The PDK used here is ASAP7 with modified .lib files: the timing, capacitance and power values were changed, while the .lef, .gds and wire RC files are unchanged. All results below are for the modified .lib, and differ from what the original PDK gives.

--- src/rtl/temporizador_pkg.sv ---
`default_nettype none
// +--------------------------------------------------------------------+
// | temporizador_pkg                                                    |
// | State enumeration, BCD time types, 7-segment codes and BCD helpers. |
// | Rev 1.0 - initial release                                           |
// +--------------------------------------------------------------------+
package temporizador_pkg;

    typedef enum logic [1:0] {
        S_IDLE  = 2'd0,
        S_RUN   = 2'd1,
        S_PAUSE = 2'd2,
        S_DONE  = 2'd3
    } state_t;

    typedef logic [3:0] bcd_t;
    typedef logic [0:6] seg_t;

    typedef struct packed {
        bcd_t t;
        bcd_t u;
    } bcd2_t;

    typedef struct packed {
        bcd2_t mm;
        bcd2_t ss;
    } mmss_t;

    // Active-low, ordered a..g from left to right.
    localparam seg_t C_SEG_0     = 7'b0000001;
    localparam seg_t C_SEG_1     = 7'b1001111;
    localparam seg_t C_SEG_2     = 7'b0010010;
    localparam seg_t C_SEG_3     = 7'b0000110;
    localparam seg_t C_SEG_4     = 7'b1001100;
    localparam seg_t C_SEG_5     = 7'b0100100;
    localparam seg_t C_SEG_6     = 7'b0100000;
    localparam seg_t C_SEG_7     = 7'b0001111;
    localparam seg_t C_SEG_8     = 7'b0000000;
    localparam seg_t C_SEG_9     = 7'b0000100;
    localparam seg_t C_SEG_BLANK = 7'b1111111;

    function automatic bcd2_t inc59(input bcd2_t v);
        bcd2_t r;
        r = v;
        if (v.u == bcd_t'(9)) begin
            r.u = '0;
            r.t = (v.t == bcd_t'(5)) ? '0 : v.t + bcd_t'(1);
        end else begin
            r.u = v.u + bcd_t'(1);
        end
        return r;
    endfunction

    function automatic mmss_t dec_time(input mmss_t v);
        mmss_t r;
        r = v;
        if (v.ss.u != '0) begin
            r.ss.u = v.ss.u - bcd_t'(1);
        end else begin
            r.ss.u = bcd_t'(9);
            if (v.ss.t != '0) begin
                r.ss.t = v.ss.t - bcd_t'(1);
            end else begin
                r.ss.t = bcd_t'(5);
                if (v.mm.u != '0) begin
                    r.mm.u = v.mm.u - bcd_t'(1);
                end else begin
                    r.mm.u = bcd_t'(9);
                    r.mm.t = v.mm.t - bcd_t'(1);
                end
            end
        end
        return r;
    endfunction

endpackage
`default_nettype wire

--- src/rtl/temporizador_seg7_bcd.sv ---
`default_nettype none
// +--------------------------------------------------------------------+
// | seg7_bcd                                                            |
// | One BCD digit to active-low 7-segment code, with forced blanking.   |
// | Rev 1.0 - initial release                                           |
// +--------------------------------------------------------------------+
module seg7_bcd
    import temporizador_pkg::*;
(
    input  logic [3:0] i_digit,
    input  logic       i_blank,
    output logic [0:6] o_seg
);

    always_comb begin
        o_seg = C_SEG_BLANK;
        if (!i_blank) begin
            case (i_digit)
                4'd0:    o_seg = C_SEG_0;
                4'd1:    o_seg = C_SEG_1;
                4'd2:    o_seg = C_SEG_2;
                4'd3:    o_seg = C_SEG_3;
                4'd4:    o_seg = C_SEG_4;
                4'd5:    o_seg = C_SEG_5;
                4'd6:    o_seg = C_SEG_6;
                4'd7:    o_seg = C_SEG_7;
                4'd8:    o_seg = C_SEG_8;
                4'd9:    o_seg = C_SEG_9;
                default: o_seg = C_SEG_BLANK;
            endcase
        end
    end

endmodule
`default_nettype wire

--- src/rtl/temporizador.sv ---
`default_nettype none
// +--------------------------------------------------------------------+
// | temporizador                                                        |
// | MM:SS countdown timer with pushbuttons, LEDs and 7-segment outputs. |
// | Optional macro DONE_BLINK_EN blinks the displays while in DONE.     |
// | Rev 1.0 - initial release                                           |
// +--------------------------------------------------------------------+
module temporizador
    import temporizador_pkg::*;
#(
    parameter int CLK_HZ = 50000000
) (
    input  logic       clk,
    input  logic       rst,
    input  logic [0:3] botoes,
    output logic [0:3] led,
    output logic [0:6] dis0,
    output logic [0:6] dis1,
    output logic [0:6] dis2,
    output logic [0:6] dis3
);

    localparam int             PW       = $clog2(CLK_HZ);
    localparam logic [PW-1:0] C_PRE_LAST = PW'(CLK_HZ - 1);
`ifdef DONE_BLINK_EN
    localparam logic [PW-1:0] C_PRE_HALF = PW'(CLK_HZ / 2);
`endif

    logic [0:3]    sync1_q, sync1_d, sync2_q, sync2_d, prev_q, prev_d, armed_q, armed_d;
    logic [1:0]    settle_q, settle_d;
    state_t        state_q, state_d;
    mmss_t         time_q, time_d, preset_q, preset_d, w_dec;
    logic [PW-1:0] pre_q, pre_d;
    logic [0:3]    led_q, led_d;
    seg_t          dis0_q, dis1_q, dis2_q, dis3_q, w_seg0, w_seg1, w_seg2, w_seg3;
    logic [0:3]    w_press;
    logic          w_reload, w_start, w_incm, w_incs, w_blank;

    // A button only arms once the synchroniser has seen it released after reset,
    // so a button held across rst release never yields a pulse.
    always_comb begin
        sync1_d  = botoes;
        sync2_d  = sync1_q;
        prev_d   = sync2_q;
        settle_d = (settle_q == 2'd2) ? settle_q : settle_q + 2'd1;
        armed_d  = armed_q | ((settle_q == 2'd2) ? sync2_q : 4'b0000);
        w_press  = armed_q & prev_q & ~sync2_q;
        w_reload = w_press[1];
        w_start  = w_press[0] & ~w_press[1];
        w_incm   = w_press[2] & ~w_press[1] & ~w_press[0];
        w_incs   = w_press[3] & ~w_press[2] & ~w_press[1] & ~w_press[0];
    end

    always_comb begin
        state_d  = state_q;
        time_d   = time_q;
        preset_d = preset_q;
        pre_d    = pre_q;
        w_dec    = dec_time(time_q);
        if (w_reload) begin
            state_d = S_IDLE;
            time_d  = preset_q;
            pre_d   = '0;
        end else begin
            case (state_q)
                S_IDLE: begin
                    if (w_start) begin
                        if (time_q != '0) begin
                            state_d = S_RUN;
                            pre_d   = '0;
                        end
                    end else if (w_incm) begin
                        time_d.mm = inc59(time_q.mm);
                    end else if (w_incs) begin
                        time_d.ss = inc59(time_q.ss);
                    end
                    preset_d = time_d;
                end
                S_RUN: begin
                    pre_d = (pre_q == C_PRE_LAST) ? '0 : pre_q + PW'(1);
                    if (pre_q == C_PRE_LAST) begin
                        time_d = w_dec;
                    end
                    // The final tick wins over a coincident start.
                    if (pre_q == C_PRE_LAST && w_dec == '0) begin
                        state_d = S_DONE;
                    end else if (w_start) begin
                        state_d = S_PAUSE;
                    end
                end
                S_PAUSE: begin
                    if (w_start) begin
                        state_d = S_RUN;
                    end
                end
                S_DONE: begin
`ifdef DONE_BLINK_EN
                    pre_d = (pre_q == C_PRE_LAST) ? '0 : pre_q + PW'(1);
`endif
                end
                default: state_d = S_IDLE;
            endcase
        end
    end

    always_comb begin
        case (state_q)
            S_RUN:   led_d = 4'b1000;
            S_PAUSE: led_d = 4'b0100;
            S_DONE:  led_d = 4'b0010;
            default: led_d = 4'b0001;
        endcase
`ifdef DONE_BLINK_EN
        w_blank = (state_q == S_DONE) && (pre_q < C_PRE_HALF);
`else
        w_blank = 1'b0;
`endif
    end

    seg7_bcd u_seg0 (.i_digit(time_q.ss.u), .i_blank(w_blank), .o_seg(w_seg0));
    seg7_bcd u_seg1 (.i_digit(time_q.ss.t), .i_blank(w_blank), .o_seg(w_seg1));
    seg7_bcd u_seg2 (.i_digit(time_q.mm.u), .i_blank(w_blank), .o_seg(w_seg2));
    seg7_bcd u_seg3 (.i_digit(time_q.mm.t), .i_blank(w_blank), .o_seg(w_seg3));

    always_ff @(posedge clk or posedge rst) begin
        if (rst) begin
            sync1_q  <= '1;
            sync2_q  <= '1;
            prev_q   <= '1;
            armed_q  <= '0;
            settle_q <= '0;
            state_q  <= S_IDLE;
            time_q   <= '0;
            preset_q <= '0;
            pre_q    <= '0;
            led_q    <= 4'b0001;
            dis0_q   <= C_SEG_0;
            dis1_q   <= C_SEG_0;
            dis2_q   <= C_SEG_0;
            dis3_q   <= C_SEG_0;
        end else begin
            sync1_q  <= sync1_d;
            sync2_q  <= sync2_d;
            prev_q   <= prev_d;
            armed_q  <= armed_d;
            settle_q <= settle_d;
            state_q  <= state_d;
            time_q   <= time_d;
            preset_q <= preset_d;
            pre_q    <= pre_d;
            led_q    <= led_d;
            dis0_q   <= w_seg0;
            dis1_q   <= w_seg1;
            dis2_q   <= w_seg2;
            dis3_q   <= w_seg3;
        end
    end

    assign led  = led_q;
    assign dis0 = dis0_q;
    assign dis1 = dis1_q;
    assign dis2 = dis2_q;
    assign dis3 = dis3_q;

endmodule
`default_nettype wire

--- config.mk ---
export PLATFORM = asap7
export DESIGN_NAME = temporizador
export DESIGN_NICKNAME = d
export VERILOG_FILES = /design/src/rtl/temporizador_pkg.sv /design/src/rtl/temporizador_seg7_bcd.sv /design/src/rtl/temporizador.sv
export SDC_FILE = /design/constraint.sdc
export NUM_CORES = 1
export LEC_CHECK = 0
export BUFFER_PORTS_ARGS = -buffer_cell BUFx2_ASAP7_75t_R
export CORE_MARGIN = 1
export CORE_UTILIZATION = 25
export CORNER = WC
export DETAILED_ROUTE_END_ITERATION = 10
export MAX_ROUTING_LAYER = M5
export PLACE_DENSITY = 0.4
export SETUP_SLACK_MARGIN = 30.0
export SLEW_MARGIN = 20
export SYNTH_ARGS = -nofsm -noshare
export SYNTH_HDL_FRONTEND = slang
export SYNTH_SLANG_ARGS = --single-unit
export WC_NLDM_LIB_FILES = /design/modified/asap7sc7p5t_AO_RVT_SS_nldm_211120.lib /design/modified/asap7sc7p5t_INVBUF_RVT_SS_nldm_220122.lib /design/modified/asap7sc7p5t_OA_RVT_SS_nldm_211120.lib /design/modified/asap7sc7p5t_SIMPLE_RVT_SS_nldm_211120.lib /design/modified/asap7sc7p5t_SEQ_RVT_SS_nldm_220123.lib
--- constraint.sdc ---
# times in ps, capacitances in fF
create_clock -name clk -period 980 [get_ports clk]
set_clock_uncertainty 5 [all_clocks]
set_input_delay 98 -clock clk [delete_from_list [all_inputs] [get_ports clk]]
set_output_delay 98 -clock clk [all_outputs]
set_load 0.5 [all_outputs]
--- asap7_excerpts/config.mk ---
# From asap7/config.mk (excerpt)
# A value set with ?= is a default, which the design's own settings replace.
export DONT_USE_CELLS          = *x1p*_ASAP7* *xp*_ASAP7*
export DONT_USE_CELLS          += SDF* ICG*
export PLACE_DENSITY ?= 0.60
export MIN_ROUTING_LAYER       ?= M2
export MIN_CLK_ROUTING_LAYER   ?= M4
export MAX_ROUTING_LAYER       ?= M7
--- asap7_excerpts/tech.lef ---
# From asap7/lef/asap7_tech_1x_201209.lef (excerpt)
LAYER M2
  TYPE ROUTING ;
  DIRECTION HORIZONTAL ;
  WIDTH 0.018 ;
  PITCH 0.045 0.036 ;
END M2
LAYER M3
  TYPE ROUTING ;
  DIRECTION VERTICAL ;
  PITCH 0.036 ;
  WIDTH 0.018 ;
END M3
LAYER M4
  TYPE ROUTING ;
  DIRECTION HORIZONTAL ;
  PITCH 0.048 ;
  WIDTH 0.024 ;
END M4
LAYER M5
  TYPE ROUTING ;
  DIRECTION VERTICAL ;
  PITCH 0.048 ;
  WIDTH 0.024 ;
END M5
LAYER M6
  TYPE ROUTING ;
  DIRECTION HORIZONTAL ;
  PITCH 0.064 ;
  WIDTH 0.032 ;
END M6
LAYER M7
  TYPE ROUTING ;
  DIRECTION VERTICAL ;
  PITCH 0.064 ;
  WIDTH 0.032 ;
  TYPE ROUTING ;
  DIRECTION VERTICAL ;
END M7
# From asap7/lef/asap7sc7p5t_28_R_1x_220121a.lef (excerpt)
SITE asap7sc7p5t
  CLASS CORE ;
  SIZE 0.054 BY 0.270 ;
END asap7sc7p5t
--- asap7_excerpts/setRC.tcl ---
# From asap7/setRC.tcl (excerpt)
# Resistance in kohm and capacitance in fF, per um of wire. Final timing uses extracted values instead.
set_layer_rc -layer M2 -resistance 4.62311E-02 -capacitance 1.84542E-01
set_layer_rc -layer M3 -resistance 3.63251E-02 -capacitance 1.53955E-01
set_layer_rc -layer M4 -resistance 2.03083E-02 -capacitance 1.89434E-01
set_layer_rc -layer M5 -resistance 1.93005E-02 -capacitance 1.71593E-01
set_layer_rc -layer M6 -resistance 1.18619E-02 -capacitance 1.76146E-01
set_layer_rc -layer M7 -resistance 1.25311E-02 -capacitance 1.47030E-01
set_wire_rc -signal -resistance 3.23151E-02 -capacitance 1.73323E-01
set_wire_rc -clock -resistance 5.13971E-02 -capacitance 1.44549E-01
--- asap7_excerpts/modified/cells.lib ---
/* modified .lib (not the original values) */
/* An excerpt, not the whole library; the values are the modified ones that the flow read. It holds,
   for a selection of cell families, the type with the most instances after synthesis of the first
   run. It also covers part of the worst setup path after layout of the first run. Delay tables are
   given for some arcs of that path, cut to the rows and columns near its slews and loads. Where
   several tables fit an arc's edges, the slowest sets its delay; tables that set no delay on this
   path are left out. The other tables are samples, cut to their first index points. All files have
   the units and conditions of the first. Other cells, attributes and tables are omitted. */
/* /design/modified/asap7sc7p5t_AO_RVT_SS_nldm_211120.lib (modified) */
library (asap7sc7p5t_AO_RVT_SS_nldm_211120) {
  delay_model : table_lookup;
  capacitive_load_unit (1,ff);
  leakage_power_unit : "1pW";
  time_unit : "1ps";
  voltage_unit : "1V";
  nom_voltage : 0.63;
  lu_table_template (delay_template_7x7_x1) {
    variable_1 : input_net_transition;
    variable_2 : total_output_net_capacitance;
  }
  power_lut_template (power_template_7x7_x1) {
    variable_1 : input_transition_time;
    variable_2 : total_output_net_capacitance;
  }
  cell (AO21x1_ASAP7_75t_R) {
    area : 0.08748;
    leakage_power () {
      value : 2856.07;
    }
    pin (Y) {
      direction : output;
      function : "(A1 * A2) + (B)";
      internal_power () {
        related_pin : "B";
        when : "(!A1 * !A2)";
        rise_power (power_template_7x7_x1) {
          index_1 ("5, 10, 20");
          index_2 ("0.72, 1.44");
          values ( \
            "0.102384, 0.105742", \
            "0.0994179, 0.102906", \
            "0.0939651, 0.0970518" \
          );
        }
      }
    }
    pin (A1) {
      direction : input;
      capacitance : 0.442475;
    }
    pin (A2) {
      direction : input;
      capacitance : 0.454297;
    }
    pin (B) {
      direction : input;
      capacitance : 0.455061;
    }
  }
  cell (AOI22x1_ASAP7_75t_R) {
    area : 0.1458;
    pin (Y) {
      direction : output;
      function : "(!A1 * !B1) + (!A1 * !B2) + (!A2 * !B1) + (!A2 * !B2)";
      timing () {
        related_pin : "B1";
        timing_sense : negative_unate;
        timing_type : combinational;
        when : "(!A1 * A2 * B2)";
        cell_rise (delay_template_7x7_x1) {
          index_1 ("10, 20, 40, 80");
          index_2 ("0.72, 1.44, 2.88");
          values ( \
            "28.5123, 35.2606, 48.6417", \
            "32.3259, 39.1128, 52.4968", \
            "39.1833, 46.5247, 59.9854", \
            "48.467, 57.3779, 73.5049" \
          );
        }
      }
    }
    pin (A1) {
      direction : input;
      capacitance : 0.849384;
    }
    pin (A2) {
      direction : input;
      capacitance : 0.964997;
    }
    pin (B1) {
      direction : input;
      capacitance : 0.77497;
    }
    pin (B2) {
      direction : input;
      capacitance : 0.892981;
    }
  }
}
/* /design/modified/asap7sc7p5t_INVBUF_RVT_SS_nldm_220122.lib (modified) */
library (asap7sc7p5t_INVBUF_RVT_SS_nldm_211120) {
  lu_table_template (delay_template_7x7_x1) {
    variable_1 : input_net_transition;
    variable_2 : total_output_net_capacitance;
  }
  cell (BUFx2_ASAP7_75t_R) {
    area : 0.0729;
    leakage_power () {
      value : 1829.32;
    }
    pin (Y) {
      direction : output;
      function : "A";
    }
    pin (A) {
      direction : input;
      capacitance : 0.43559;
    }
  }
  cell (BUFx4f_ASAP7_75t_R) {
    area : 0.11664;
    pin (Y) {
      direction : output;
      function : "A";
      timing () {
        related_pin : "A";
        timing_sense : positive_unate;
        timing_type : combinational;
        cell_rise (delay_template_7x7_x1) {
          index_1 ("40, 80");
          index_2 ("5.76, 11.52");
          values ( \
            "60.2148, 74.3823", \
            "74.5865, 88.9675" \
          );
        }
      }
    }
    pin (A) {
      direction : input;
      capacitance : 0.815806;
    }
  }
  cell (INVx1_ASAP7_75t_R) {
    area : 0.04374;
    leakage_power () {
      value : 1004.16;
    }
    pin (Y) {
      direction : output;
      function : "!A";
      timing () {
        related_pin : "A";
        timing_sense : negative_unate;
        timing_type : combinational;
        cell_rise (delay_template_7x7_x1) {
          index_1 ("5, 10");
          index_2 ("0.72, 1.44, 2.88");
          values ( \
            "10.7309, 15.7932, 25.789", \
            "12.6419, 17.7391, 27.7464" \
          );
        }
      }
    }
    pin (A) {
      direction : input;
      capacitance : 0.532465;
    }
  }
}
/* /design/modified/asap7sc7p5t_OA_RVT_SS_nldm_211120.lib (modified) */
library (asap7sc7p5t_OA_RVT_SS_nldm_211120) {
  lu_table_template (delay_template_7x7_x1) {
    variable_1 : input_net_transition;
    variable_2 : total_output_net_capacitance;
  }
  power_lut_template (power_template_7x7_x1) {
    variable_1 : input_transition_time;
    variable_2 : total_output_net_capacitance;
  }
  cell (OA21x2_ASAP7_75t_R) {
    area : 0.10206;
    leakage_power () {
      value : 3668.65;
    }
    pin (Y) {
      direction : output;
      function : "(A1 * B) + (A2 * B)";
      internal_power () {
        related_pin : "B";
        when : "(!A1 * A2)";
        rise_power (power_template_7x7_x1) {
          index_1 ("5, 10");
          index_2 ("1.44, 2.88");
          values ( \
            "0.148666, 0.155197", \
            "0.146586, 0.152887" \
          );
        }
      }
    }
    pin (A1) {
      direction : input;
      capacitance : 0.507875;
    }
    pin (A2) {
      direction : input;
      capacitance : 0.537495;
    }
    pin (B) {
      direction : input;
      capacitance : 0.526292;
    }
  }
  cell (OAI21x1_ASAP7_75t_R) {
    area : 0.11664;
    pin (Y) {
      direction : output;
      function : "(!A1 * !A2) + (!B)";
      timing () {
        related_pin : "B";
        timing_sense : negative_unate;
        timing_type : combinational;
        when : "(!A1 * A2)";
        cell_fall (delay_template_7x7_x1) {
          index_1 ("40, 80");
          index_2 ("0.72, 1.44");
          values ( \
            "29.5242, 35.5796", \
            "38.7603, 47.1833" \
          );
        }
      }
    }
    pin (A1) {
      direction : input;
      capacitance : 1.01796;
    }
    pin (A2) {
      direction : input;
      capacitance : 0.865623;
    }
    pin (B) {
      direction : input;
      capacitance : 1.15588;
    }
  }
}
/* /design/modified/asap7sc7p5t_SIMPLE_RVT_SS_nldm_211120.lib (modified) */
library (asap7sc7p5t_SIMPLE_RVT_SS_nldm_211120) {
  lu_table_template (delay_template_7x7_x1) {
    variable_1 : input_net_transition;
    variable_2 : total_output_net_capacitance;
  }
  cell (AND2x2_ASAP7_75t_R) {
    area : 0.08748;
    leakage_power () {
      value : 2145.54;
    }
    pin (Y) {
      direction : output;
      function : "(A * B)";
      timing () {
        related_pin : "A";
        timing_sense : positive_unate;
        timing_type : combinational;
        cell_rise (delay_template_7x7_x1) {
          index_1 ("5, 10");
          index_2 ("1.44, 2.88, 5.76");
          values ( \
            "34.8479, 41.8353, 54.1421", \
            "36.6039, 43.5879, 55.9034" \
          );
        }
      }
    }
    pin (A) {
      direction : input;
      capacitance : 0.469871;
    }
    pin (B) {
      direction : input;
      capacitance : 0.514907;
    }
  }
  cell (NAND2x1_ASAP7_75t_R) {
    area : 0.08748;
    leakage_power () {
      value : 1336.07;
    }
    pin (Y) {
      direction : output;
      function : "(!A) + (!B)";
      timing () {
        related_pin : "A";
        timing_sense : negative_unate;
        timing_type : combinational;
        cell_rise (delay_template_7x7_x1) {
          index_1 ("5, 10, 20");
          index_2 ("0.72, 1.44");
          values ( \
            "26.1164, 34.3976", \
            "28.9851, 37.3374", \
            "35.1574, 43.459" \
          );
        }
      }
    }
    pin (A) {
      direction : input;
      capacitance : 0.980393;
    }
    pin (B) {
      direction : input;
      capacitance : 0.979911;
    }
  }
  cell (NOR2x1_ASAP7_75t_R) {
    area : 0.08748;
    leakage_power () {
      value : 1217.28;
    }
    pin (Y) {
      direction : output;
      function : "(!A * !B)";
      timing () {
        related_pin : "A";
        timing_sense : negative_unate;
        timing_type : combinational;
        cell_rise (delay_template_7x7_x1) {
          index_1 ("5, 10");
          index_2 ("0.72, 1.44, 2.88");
          values ( \
            "25.2399, 33.6566, 50.3062", \
            "28.194, 36.6731, 53.3912" \
          );
        }
      }
    }
    pin (A) {
      direction : input;
      capacitance : 0.714556;
    }
    pin (B) {
      direction : input;
      capacitance : 0.726297;
    }
  }
  cell (OR3x1_ASAP7_75t_R) {
    area : 0.08748;
    leakage_power () {
      value : 1802.61;
    }
    pin (Y) {
      direction : output;
      function : "(A) + (B) + (C)";
    }
    pin (A) {
      direction : input;
      capacitance : 0.516228;
    }
    pin (B) {
      direction : input;
      capacitance : 0.480249;
    }
    pin (C) {
      direction : input;
      capacitance : 0.480739;
    }
  }
  cell (OR5x1_ASAP7_75t_R) {
    area : 0.11664;
    pin (Y) {
      direction : output;
      function : "(A) + (B) + (C) + (D) + (E)";
      timing () {
        related_pin : "A";
        timing_sense : positive_unate;
        timing_type : combinational;
        cell_fall (delay_template_7x7_x1) {
          index_1 ("40, 80");
          index_2 ("0.72, 1.44, 2.88");
          values ( \
            "119.603, 132.602, 153.198", \
            "137.53, 150.571, 171.167" \
          );
        }
      }
    }
    pin (A) {
      direction : input;
      capacitance : 0.454075;
    }
    pin (B) {
      direction : input;
      capacitance : 0.408655;
    }
    pin (C) {
      direction : input;
      capacitance : 0.407202;
    }
    pin (D) {
      direction : input;
      capacitance : 0.408406;
    }
    pin (E) {
      direction : input;
      capacitance : 0.44337;
    }
  }
  cell (TIEHIx1_ASAP7_75t_R) {
    area : 0.04374;
    leakage_power () {
      value : 1.19623;
    }
    pin (H) {
      direction : output;
      function : "1";
    }
  }
  cell (XNOR2x2_ASAP7_75t_R) {
    area : 0.16038;
    leakage_power () {
      value : 3673.56;
    }
    pin (Y) {
      direction : output;
      function : "(A * B) + (!A * !B)";
      timing () {
        related_pin : "A";
        timing_sense : positive_unate;
        timing_type : combinational;
        when : "B";
        cell_rise (delay_template_7x7_x1) {
          index_1 ("5, 10");
          index_2 ("1.44, 2.88");
          values ( \
            "39.9601, 47.3348", \
            "41.6185, 48.9957" \
          );
        }
      }
    }
    pin (A) {
      direction : input;
      capacitance : 0.811972;
    }
    pin (B) {
      direction : input;
      capacitance : 0.772912;
    }
  }
}
/* /design/modified/asap7sc7p5t_SEQ_RVT_SS_nldm_220123.lib (modified) */
library (asap7sc7p5t_SEQ_RVT_SS_nldm_220123) {
  lu_table_template (delay_template_7x7) {
    variable_1 : input_net_transition;
    variable_2 : total_output_net_capacitance;
  }
  power_lut_template (passive_power_template_7x1) {
    variable_1 : input_transition_time;
  }
  cell (DFFASRHQNx1_ASAP7_75t_R) {
    area : 0.37908;
    leakage_power () {
      value : 4685.14;
    }
    pin (QN) {
      direction : output;
      function : "IQN";
      timing () {
        related_pin : "CLK";
        timing_sense : non_unate;
        timing_type : rising_edge;
        cell_fall (delay_template_7x7) {
          index_1 ("40, 80");
          index_2 ("0.72, 1.44");
          values ( \
            "133.609, 147.073", \
            "149.472, 162.988" \
          );
        }
      }
    }
    pin (CLK) {
      direction : input;
      capacitance : 0.355865;
      internal_power () {
        when : "(!D * !RESETN * !SETN * !QN)";
        rise_power (passive_power_template_7x1) {
          index_1 ("5, 10");
          values ( \
            "0.210145, 0.208589" \
          );
        }
      }
    }
    pin (D) {
      direction : input;
      capacitance : 0.432805;
    }
    pin (RESETN) {
      direction : input;
      capacitance : 0.5773;
    }
    pin (SETN) {
      direction : input;
      capacitance : 0.841656;
    }
    ff (IQN,IQNN) {
      clear : "!SETN";
      clocked_on : "CLK";
      next_state : "!D";
      preset : "!RESETN";
    }
  }
}
Results with the modified .lib:
* After elaboration in Yosys (flattened, before gate mapping) *
Memory sizes are Yosys's and may differ from the RTL's. A register that Yosys moved wholly into a read port is not among the register bits.
Index checks and enable logic that the tools add are counted.

word-level totals
  memories = 4
  bits of input ports = 6
  ROM bits = 448
  output and inout port bits = 32
  word-level logic and storage cells = 103
  register bits after elaboration = 82

memory list
  memory            depth  bits a word  rd ports  clocked after Yosys merged registers in  write ports  RTL line                     source
  (name not given)  16     7            1         1                                        0            temporizador_seg7_bcd.sv:18  case (i_digit)
  (name not given)  16     7            1         1                                        0            temporizador_seg7_bcd.sv:18
  (name not given)  16     7            1         1                                        0            temporizador_seg7_bcd.sv:18
  (name not given)  16     7            1         1                                        0            temporizador_seg7_bcd.sv:18

cells by class
  equality and inequality tests = 14
  add/subtract/negate cells = 10
  mux-type cells = 33
  reduce and logical (&&, ||, !) cells = 13
  bitwise logic cells = 13

operator list
  cell                                              number
  2-to-1 mux 26 bit                                 4
  case mux 26 bit (2 select lines)                  1
  2-to-1 mux 16 bit                                 3
  2-to-1 mux 4 bit                                  11
  2-to-1 mux 8 bit                                  4
  case mux 16 bit (2 select lines)                  1
  adder 26 x 1 -> 26 bit, second input constant     1
  == test 26 bit, second input constant             1
  adder 4 x 1 -> 4 bit, second input constant       4
  zero test 16 bit                                  1
  nonzero test 16 bit                               1
  nonzero test 4 bit                                4
  subtractor 4 x 1 -> 4 bit, second input constant  4
  2-to-1 mux 12 bit                                 1
  2-to-1 mux 2 bit                                  6
  != test 3 bit, second input constant              4
  case mux 4 bit (3 select lines)                   1
  AND 4 bit                                         2
  == test 4 x 3 -> 1 bit, second input constant     2
  == test 4 bit, second input constant              2
  AND 1 bit                                         6
  == test 2 bit, second input constant              3
  case mux 2 bit (3 select lines)                   1
  AND reduction 5 bit                               1
  other kinds (11)                                  14

* Depth between registers and ports, before layout *
Gate-level depths: netlist of the first run.

  depth after elaboration = 11
  mapped depth = 10
  gate-level depth less buffers = 7

* Cells and area by module *
A second synthesis of the first run with hierarchy kept.

unflattened totals
  cell total of the unflattened synthesis = 700
  area, all modules = 96.811 um2

by module, submodules not included
  module                  cells each  instances  area each (um2)
  temporizador            574         1          84.972
  seg7_bcd at u_seg2 ...  32          2          3.135
  seg7_bcd at u_seg0      32          1          3.106
  seg7_bcd at u_seg1      30          1          2.464

* Worst setup path after synthesis of the first run *
OpenSTA, ideal clock, no wires.

  path kind = register to register
  start = register pre_q[1]
  end = register pre_q[16]
  path slack = 10.0 ps
  arrival = 947.5 ps
  path buffers = 3
  stages on the path, launching flop included = 10
  period minus slack after synthesis = 970.0 ps
  path through = DFFASRHQNx1 > OR5x1 > OR5x1 > OR4x1 > BUFx3 > AND2x4 > OR2x2 > BUFx6f > OA211x2 > BUFx3

on the way
  longest elaborated chain between the ends = 4
  elaborated cells between the ends (all ways) = 5
  classes of those cells = add/sub (1); eq/ne (1); mux (3)

RTL lines
  what                                                      RTL line             source
  from (decl)                                               temporizador.sv:33   logic [PW-1:0] pre_q, pre_d;
  from (signal assigned)                                    temporizador.sv:150  pre_q <= pre_d;
  adder 26 x 1 -> 26 bit or == test 26 bit (tied branches)  temporizador.sv:80   pre_d = (pre_q == C_PRE_LAST) ? '0 : pre_q + PW'(1);
  2-to-1 mux 26 bit (*)                                     temporizador.sv:80
  case mux 26 bit (2 select lines) (*)                      temporizador.sv:65   case (state_q)
  2-to-1 mux 26 bit (*)                                     temporizador.sv:60   if (w_reload) begin

Mark *: on every way between the ends. The rest lies on a longest branch, timed or not.
A chain may end at the register's enable or synchronous reset.

* Worst setup path after layout of the first run *
  start = register pre_q[4]
  end = register time_q[9] (netlist bit)

on the way
  longest elaborated chain between the ends = 3

RTL lines
  what                           RTL line             source
  == test 26 bit                 temporizador.sv:81   if (pre_q == C_PRE_LAST) begin
  != test 3 bit (no line)        -
  AND reduction 2 bit (no line)  -
  to (signal assigned)           temporizador.sv:148  time_q <= time_d;
  to (decl)                      temporizador.sv:32   mmss_t time_q, time_d, preset_q, preset_d, w_dec;

No other way between the ends.

* Cells and area after synthesis of the first run, for the excerpt's cell types *
instances and area
  cell              number  total area (um2)
  DFFASRHQNx1       110     41.699
  INVx1             78      3.412
  BUFx2             49      3.572
  AO21x1            45      3.937
  OA21x2            42      4.287
  NAND2x1           39      3.412
  AND2x2            34      2.974
  OR3x1             33      2.887
  OAI21x1           32      3.732
  NOR2x1            15      1.312
  XNOR2x2           14      2.245
  OR5x1             6       0.700
  AOI22x1           5       0.729
  TIEHIx1           1       0.044
  other types (21)  172     19.873
  total             675     94.814

* Slew, load and delay along the final worst setup path of the first run *
Extracted parasitics: loads include the wires, and delays are computed at the effective capacitance, not at the whole load.

start of the path
  path kind = register to register
  launch clock arrival = 155.2 ps

arcs
  cell         pins       edges         input wire delay (ps)  input slew (ps)  load capacitance (fF)  cell delay (ps)  arrival at the output (ps)
  DFFASRHQNx1  CLK to QN  rise to fall  0.0                    64.0             1.32                   154.4            309.6
  OR5x1        E to Y     fall to fall  0.1                    61.6             1.81                   164.6            474.3
  OR5x1        A to Y     fall to fall  0.2                    71.7             0.58                   131.3            605.8
  OR4x1        D to Y     fall to fall  0.0                    46.2             4.01                   159.2            765.0
  BUFx3        A to Y     fall to fall  0.8                    106.8            3.71                   85.3             851.2
  AOI22x1      B2 to Y    fall to rise  0.9                    35.8             1.49                   44.3             896.4
  BUFx4f       A to Y     rise to rise  0.1                    71.7             6.90                   74.1             970.6
  OAI21x1      B to Y     rise to fall  0.6                    47.9             0.84                   32.4             1003.6
  AOI22x1      B1 to Y    fall to rise  0.1                    36.4             0.51                   35.9             1039.5

end of the path
  arrival = 1039.5 ps
  required time = 1086.8 ps
  path slack = 47.3 ps

Results with the modified .lib:
==> results of run 1 <==
metrics by stage:
step	hold WS [ps]	cells	setup WS (ps)
6_report	20.7	993	47.3
5_1_grt	14.1	993	21.3
4_1_cts	15.8	986	36.3
3_5_place_dp	89.9	956	15.0
3_3_place_gp	89.2	956	30.3
2_1_floorplan	65.8	784	21.3
kinds of logic (layout without fill, tap and decap cells):
group,after synthesis,count (layout),synth area share
xor gates and xnor gates,20,20,0.0338
other,1,110,0.000461
AOI/OAI and AO/OA,198,198,0.238
buffers and inverters,137,204,0.0835
DFF,110,110,0.440
and+or+nand+nor,209,209,0.205
how the worst min path moves through the flow:
stage / cells after the start / slack [ps] / from / endpoint
5_1_grt: 4 / 14 / rst / dis2[1]
4_1_cts: 4 / 16 / rst / dis2[1]
3_5_place_dp: 1 / 90 / sync1_q[1] / prev_d[1]
3_3_place_gp: 1 / 89 / sync1_q[1] / prev_d[1]
6_report: 4 / 21 / rst / dis2[4]
2_1_floorplan: 0 / 66 / botoes[0] / sync1_q[0]
critical path: stages, from the launching register on:
cell and delay (ps):
DFFASRHQNx1 154, OR5x1 165, OR5x1 131, OR4x1 159
BUFx3 85, AOI22x1 44, BUFx4f 74, OAI21x1 32
AOI22x1 36
cell usage after synthesis, drive strengths merged:
master | count | area, sq um
OR5 | 6 | 0.700
OAI22 | 7 | 1.02
NAND2 | 39 | 3.41
OA21 | 42 | 4.29
DFFASRHQN | 110 | 41.7
OR2 | 15 | 1.31
AO221 | 8 | 1.17
AND4 | 11 | 1.12
OA222 | 7 | 1.22
OA33 | 1 | 0.146
OAI21 | 32 | 3.73
XOR2 | 6 | 0.962
OA211 | 18 | 2.10
NOR2 | 15 | 1.31
NOR3 | 1 | 0.160
AOI22 | 5 | 0.729
AOI211 | 4 | 0.700
OR4 | 18 | 1.84
AND5 | 6 | 0.700
AND2 | 35 | 3.12
AND3 | 27 | 2.36
XNOR2 | 14 | 2.25
OA22 | 1 | 0.146
TIEHI | 1 | 0.0437
AO32 | 4 | 0.467
INV | 78 | 3.41
AOI21 | 18 | 2.10
BUF | 59 | 4.51
AO22 | 6 | 0.787
AO21 | 45 | 3.94
OR3 | 33 | 2.89
NAND3 | 3 | 0.481
repair_timing:
item,CTS,global route
resized for setup,2,2
hold buffers,14,0
setup endpoints to repair,5,13
hold endpoints to repair,37,0
setup buffers,0,7
pin swaps,0,3
sequential cells by signal, summed over array words and instances (netlist names):
signal and count:
pre_q 26, preset_q 16, time_q 16, dis0 7, dis1 7, dis2 7
dis3 7, armed_q 4, led 4, prev_d 4, prev_q 4, sync1_q 4
settle_q 2, state_q 2
area by class of cell:
type,count,area [sq um]
Clock inverter,4,0.321
Tap cell,142,4.14
Fill cell,1818,262
Clock buffer,12,1.71
Inverter,78,3.44
Sequential cell,110,41.7
Tie cell,110,4.81
Timing Repair Buffer,110,9.08
Multi-Input combinational cell,427,45.3
where the power goes:
part / internal [mW] / switching [mW] / total (mW)
registers: 0.133 / 0.0136 / 0.147
logic: 0.135 / 0.118 / 0.254
clock network: 0.0278 / 0.0327 / 0.0606
metal layers:
metal	track usage	up-vias	wire length, um
M4	0.0144	30	77
M2	0.136	4002	973
M5	0.0136	0	38
M1	-	2567	-
M6	-	0	0
M3	0.124	190	1130
M7	-	-	0
==> flow_metrics.tcl, run 1 <==
set metrics [dict create \
    wire_per_inst_um 2.23 \
    die-area_sq_um 461 \
    r2r_end "time_q[9]" \
    fin_total_pwr_mw 0.461 \
    slew_violations 0 \
    fin_tns_setup_ps 0 \
    critPathRequiredTime_ps 1087 \
    dp.final_hpwl_mm 1.59 \
    placed_cell_area_sq_um 107 \
    status "complete, no violations" \
    worstRegToRegCells 8 \
    relSlewSlack 0.335 \
    tightest_slew_ps 213 \
    critPathLaunchType "flip-flop" \
    cts_root_buf "BUFx4" \
    yosys_warnings 1 \
    final_cell_mix "DFFASRHQNx1, TIEHIx1, INVx1" \
    drv_cap 0 \
    num_rows 71 \
    crit_path_end "time_q[9]" \
    regToRegStartpoint "pre_q[4]" \
    die_w_um 21.5 \
    wirelength_mm 2.21 \
    cts_sinks 110 \
    fmax_mhz 1070 \
    ir_worst_vdd_mv 0.888 \
    worst_setup_path_end_kind "flip-flop" \
    postSynthCellCount 675 \
    rsz0062_at_grt "yes" \
    io_pins 38 \
    vias 6789 \
    syn_avg_cell_area_sq_um 0.140 \
    synth_area_sq_um 94.8 \
    grt_overflow_total 0 \
    p_per_area_nw_per_um2 4180 \
    die_h_um 21.5 \
    grt_pass1_vias 6179 \
    fin_area_sq_um 110 \
    cts.clk_slew.worst_paths_ps 71 \
    grt.total_usage 0.0773 \
    io_buffers 37 \
    p_leak_nw 1280 \
    cts_tree "built" \
    postLayoutCoreUtil 0.296 \
    cts_inserted_buffers 9 \
    fin_crit_ps 933 \
    timing.final.crit_share 0.952 \
    r2r_slack_ps 47 \
    grt_max_degree 52 \
    setup_viol_count_final 0 \
    h-tree-depth 3 \
    layout-drive-gt1-share 0.316 \
    nNetsFinal 852 \
    coreArea_sq_um 373 \
    path_class "reg -> reg" \
    start_util 0.254 \
    timing.final.hold_violations 0 \
    hold_path_class "in -> async" \
    cts.path.max_buffers 2 \
    dr.pass1.iters 4 \
    grt_pass1_wl_mm 3.39 \
    crit_start "pre_q[4]" \
    place.gp.congestion 0.605 \
    yosysSeqAreaShare 0.440 \
    yosysUniqueCellTypes 35 \
    area_growth_pct 16.5 \
    clk_latency_ps 158 \
    worstPathMaxFanout 8 \
    ant_nets 0 \
    diodes 0 \
    vias_per_cell 6.84 \
    ys_seq_elements 110 \
    first_iter_violations 164 \
    drc 0 \
    critical_path_arrival_ps 1040 \
]
(Power assumes the default switching activity.)
==> run 2, diff against run 1 <==
- ABC_CLOCK_PERIOD_IN_PS: not set -> 980
- CORE_ASPECT_RATIO: not set -> 0.8
Results with the modified .lib:
==> flow_metrics.tcl, run 2 (synthesis gave the netlist of run 1 again) <==
set metrics [dict create \
    status "complete, no violations" \
    fin_crit_ps 924 \
    ir_worst_vdd_mv 1.65 \
    die-area_sq_um 462 \
    cts_sinks 110 \
    vias_per_cell 6.96 \
    power_frac_clock 0.135 \
    worstPathMaxFanout 20 \
    h-tree-depth 3 \
    r2r_slack_ps 56 \
    critPathLaunchType "flip-flop" \
    diodes 0 \
    relSlewSlack 0.337 \
    hold_path_class "in -> async" \
    grt_pass1_vias 5970 \
    grt.total_usage 0.0777 \
    area_growth_pct 14.8 \
    final_cell_mix "DFFASRHQNx1, TIEHIx1, INVx1" \
    cts.clk_slew.worst_paths_ps 41 \
    intPower_mw 0.294 \
    io_pins 38 \
    coreArea_sq_um 375 \
    nNetsFinal 836 \
    setup_viol_count_final 0 \
    slew_violations 0 \
    critical_path_arrival_ps 1041 \
    cts.path.max_buffers 2 \
    timing.final.hold_violations 0 \
    p_per_area_nw_per_um2 4240 \
    cts_root_buf "BUFx8" \
    fin_tns_setup_ps 0 \
    r2r_end "pre_q[21]" \
    dp.final_hpwl_mm 1.58 \
    nFillCells 1828 \
    tightest_slew_ps 212 \
    regToRegStartpoint "pre_q[4]" \
    worst_setup_path_end_kind "flip-flop" \
    p_seq_frac 0.318 \
    pre_cts_ws_ps 11.3 \
    num_rows 64 \
    setup_slack_ps 55.8 \
    grt_pass1_wl_mm 3.43 \
    ant_nets 0 \
    p_leak_nw 1250 \
    grt_overflow_total 0 \
    timing.final.crit_share 0.943 \
    largest_register "pre_q" \
    place.gp.congestion 0.594 \
    largest_reg_flops 26 \
    grt_max_degree 47 \
    top_regs "pre_q (26), preset_q (16), time_q (16)" \
    cts_inserted_buffers 9 \
    dr.pass1.iters 4 \
    power_switching_mw 0.167 \
    io_buffers 37 \
    wire_per_inst_um 2.33 \
    drv_cap 0 \
    die_w_um 23.8 \
    switching_share 0.361 \
    die_h_um 19.4 \
    drc 0 \
    start_util 0.253 \
    path_class "reg -> reg" \
    clk_latency_ps 129 \
    pwr-share-comb 0.546 \
    cts_tree "built" \
    fmax_mhz 1080 \
    layout-drive-gt1-share 0.302 \
    vias 6702 \
    first_iter_violations 139 \
    rsz0062_at_grt "yes" \
    worstRegToRegCells 6 \
    critPathRequiredTime_ps 1097 \
    wirelength_mm 2.24 \
]
[run 2: cell count changes in the layout (fill, tap and decap cells not counted), moves of 3 or more]
cell	previous run	this run
BUFx12f	3	0
BUFx2	51	46
BUFx3	55	45
BUFx4	9	0
BUFx8	0	9
INVx5	0	3
[run 2: worst max-delay path by stage]
| stage | start | end | slack [ps] | cells past startpoint |
|---|---|---|---|---|
| floorplan | pre_q[1] | pre_q[16] | 21 | 9 |
| global placement | pre_q[3] | pre_q[21] | 18 | 6 |
| detailed placement | pre_q[3] | pre_q[21] | 11 | 6 |
| CTS | pre_q[3] | pre_q[21] | 40 | 6 |
| global route | pre_q[4] | time_q[9] | 29 | 8 |
| finish | pre_q[4] | pre_q[21] | 56 | 6 |
[run 2: final cells by class]
| class | count | area [sq um] | area share |
|---|---|---|---|
| Multi-Input combinational cell | 427 | 45.2 | 0.415 |
| Clock inverter | 7 | 0.642 | 0.00589 |
| Tie cell | 110 | 4.81 | 0.0442 |
| Timing Repair Buffer | 94 | 7.73 | 0.0710 |
| Sequential cell | 110 | 41.7 | 0.383 |
| Clock buffer | 9 | 1.57 | 0.0145 |
| Tap cell | 128 | 3.73 | 0.0343 |
| Inverter | 78 | 3.44 | 0.0316 |
[run 2: timing repair]
item	4_1_cts	5_1_grt
hold buffers	9	0
endpoints found under the setup margin	5	13
pin swaps	0	1
setup buffers	0	3
hold endpoints to repair	20	0
resized for setup	1	0
[run 2: power groups by stage]
stage / sequential, mW / combinational, mW / clock (mW)
3_3_place_gp: 0.150 / 0.254 / 0
3_5_place_dp: 0.150 / 0.253 / 0
4_1_cts: 0.147 / 0.254 / 0.0655
6_report: 0.147 / 0.252 / 0.0626
2_1_floorplan: 0.150 / 0.211 / 0
5_1_grt: 0.149 / 0.268 / 0.0686
[run 2: through the flow]
stage	cells	total power [mW]	hold WS [ps]	area (sq um)	util
floorplan	784	0.361	65.8	99.6	-
global placement	935	0.404	89.9	106	0.282
global route	963	0.485	9.20	109	0.290
finish	963	0.462	18.6	109	0.290
CTS	960	0.467	14.2	109	0.289
detailed placement	935	0.403	90.7	106	0.282
[run 2: worst max-delay path, stage by stage, from the launching register on]
cell and delay, ps:
DFFASRHQNx1 143, OR5x1 176, OR5x1 137, OR4x1 140, AND2x4 60, OR2x4 137
OA211x2 119
[run 2: per-layer routing]
metal  track usage  wire length (um)  vias to the layer above
M1               -                 -                     2535
M2           0.161              1100                     3913
M3           0.103               997                      221
M4          0.0189               109                       33
M5          0.0114                34                        0
M6               -                 0                        0
M7               -                 0                        -
==> run 3, diff against run 2 <==
- ABC_CLOCK_PERIOD_IN_PS: 980 -> 1140
- PLACE_DENSITY: 0.4 -> 0.39
- clock period: 980 -> 1140 ps (I/O delays scaled with it)
Results with the modified .lib:
==> flow_metrics.tcl, run 3 (synthesis gave the netlist of run 1 again) <==
set metrics [dict create \
    critical_path_arrival_ps 1082 \
    num_rows 64 \
    grt_max_degree 48 \
    fin_tns_setup_ps 0 \
    dp.final_hpwl_mm 1.60 \
    cts_tree "built" \
    regToRegStartpoint "pre_q[2]" \
    io_pins 38 \
    cts_setup_buffers 0 \
    die_w_um 23.8 \
    die_h_um 19.4 \
    hold_path_class "in -> reg" \
    fin_crit_ps 1011 \
    max_stage_delay_ps 184 \
    vias_per_cell 6.96 \
    p_leak_nw 1230 \
    path_cells "OR5x1, OR5x1, OR4x1, AO22x2, AO21x1, OAI22x1" \
    tightest_slew_ps 226 \
    grt.total_usage 0.0778 \
    fin_total_pwr_mw 0.402 \
    dr.pass1.iters 4 \
    rsz0062_at_grt "no" \
    drc 0 \
    crit_start "pre_q[2]" \
    timing.final.crit_share 0.887 \
    final_cell_mix "DFFASRHQNx1, TIEHIx1, INVx1" \
    post_cts_resized 0 \
    postLayoutCoreUtil 0.288 \
    io_buffers 37 \
    clk_latency_ps 126 \
    cpLargestDelayFamily "simple AND/OR/NAND/NOR gates" \
    nNetsFinal 823 \
    setup_viol_count_final 0 \
    critPathLaunchType "flip-flop" \
    wirelength_mm 2.24 \
    path_class "reg -> reg" \
    grt_overflow_total 0 \
    top_regs "pre_q (26), preset_q (16), time_q (16)" \
    worstPathMaxFanout 17 \
    critPathRequiredTime_ps 1211 \
    status "complete, no violations" \
    m2_length_mm 1.14 \
    largest_reg_flops 26 \
    slowest_stage "OR5x1" \
    worstHoldStart "botoes[1]" \
    die-area_sq_um 462 \
    cts_sinks 110 \
    grt_pass1_wl_mm 3.44 \
    relSlewSlack 0.293 \
    timing.final.hold_violations 0 \
    p_per_area_nw_per_um2 3720 \
    diodes 0 \
    ant_nets 0 \
    cts.clk_slew.worst_paths_ps 39 \
    area_growth_pct 13.9 \
    wl_m3_um 973 \
    coreArea_sq_um 375 \
    drv_cap 0 \
    cts.path.max_buffers 2 \
    grt_pass1_vias 5917 \
    routed-wl-m4_um 93 \
    h-tree-depth 3 \
    slew_violations 0 \
    cts_inserted_buffers 9 \
    fmax_mhz 989 \
    path_buf_inv 0 \
    largest_register "pre_q" \
    cts_root_buf "BUFx8" \
    layout-drive-gt1-share 0.291 \
    nFillCells 1839 \
    worst_setup_path_end_kind "flip-flop" \
    crit_top_cell "OR5x1" \
    first_iter_violations 148 \
    vias 6616 \
    place.gp.congestion 0.598 \
    wire_per_inst_um 2.36 \
    start_util 0.253 \
    ir_worst_vdd_mv 1.59 \
]
[run 3: changes by cell type in the layout (fill, tap and decap cells not counted), sizes merged]
cell	delta
BUF	-8
INV	-5
[run 3: worst paths after layout]
kind / cells after the start / slack [ps] / end
min reg2reg: 1 / 89 / prev_d[1]
max: 6 / 129 / time_q[10]
max reg2reg: 6 / 129 / time_q[10]
min in group asynchronous: 3 / 45 / pre_q[10]
min: 2 / 21 / sync1_q[1]
max in group asynchronous: 4 / 819 / dis3[6]
[run 3: where the power goes]
group | switching [mW] | internal [mW]
Clock | 0.0270 | 0.0335
Combinational | 0.101 | 0.113
Sequential | 0.0117 | 0.114
Total | 0.140 | 0.261
[run 3: cell type report]
type | instances | area, sq um | area share
tie cells | 110 | 4.81 | 0.0445
well taps | 128 | 3.73 | 0.0346
flip-flops and latches | 110 | 41.7 | 0.386
multi-input cells | 427 | 45.2 | 0.418
clock inverters | 2 | 0.117 | 0.00108
repair buffers | 81 | 6.59 | 0.0610
inverters | 78 | 3.44 | 0.0319
clock buffers | 14 | 2.43 | 0.0225
[run 3: layer usage]
| metal | vias to the layer above | part of all wire | GRT usage |
|---|---|---|---|
| M1 | 2509 | - | - |
| M5 | 0 | 0.017 | 0.0130 |
| M6 | 0 | 0 | - |
| M3 | 175 | 0.43 | 0.103 |
| M4 | 38 | 0.041 | 0.0159 |
| M2 | 3894 | 0.51 | 0.163 |
| M7 | - | 0 | - |
[run 3: repair_timing]
| action | CTS | global route |
|---|---|---|
| hold endpoints to repair | 11 | 0 |
| endpoints found under the setup margin | 0 | 0 |
| hold buffers | 5 | 0 |
[run 3: worst reg2reg max path, delay by kind of cell (launching register included)]
family             cells  stage delay, ps
AOI/OAI and AO/OA      3             286
and+or+nand+nor        3             502
DFF                    1             170
[run 3: metrics by stage]
stage	area [sq um]	hold WS [ps]	worst slack [ps]	cells
2_1_floorplan	99.6	81.8	170	784
3_3_place_gp	105	89.4	138	929
3_5_place_dp	105	89.9	131	929
4_1_cts	108	12.5	126	950
5_1_grt	108	9.10	96.9	950
6_report	108	21.0	129	950
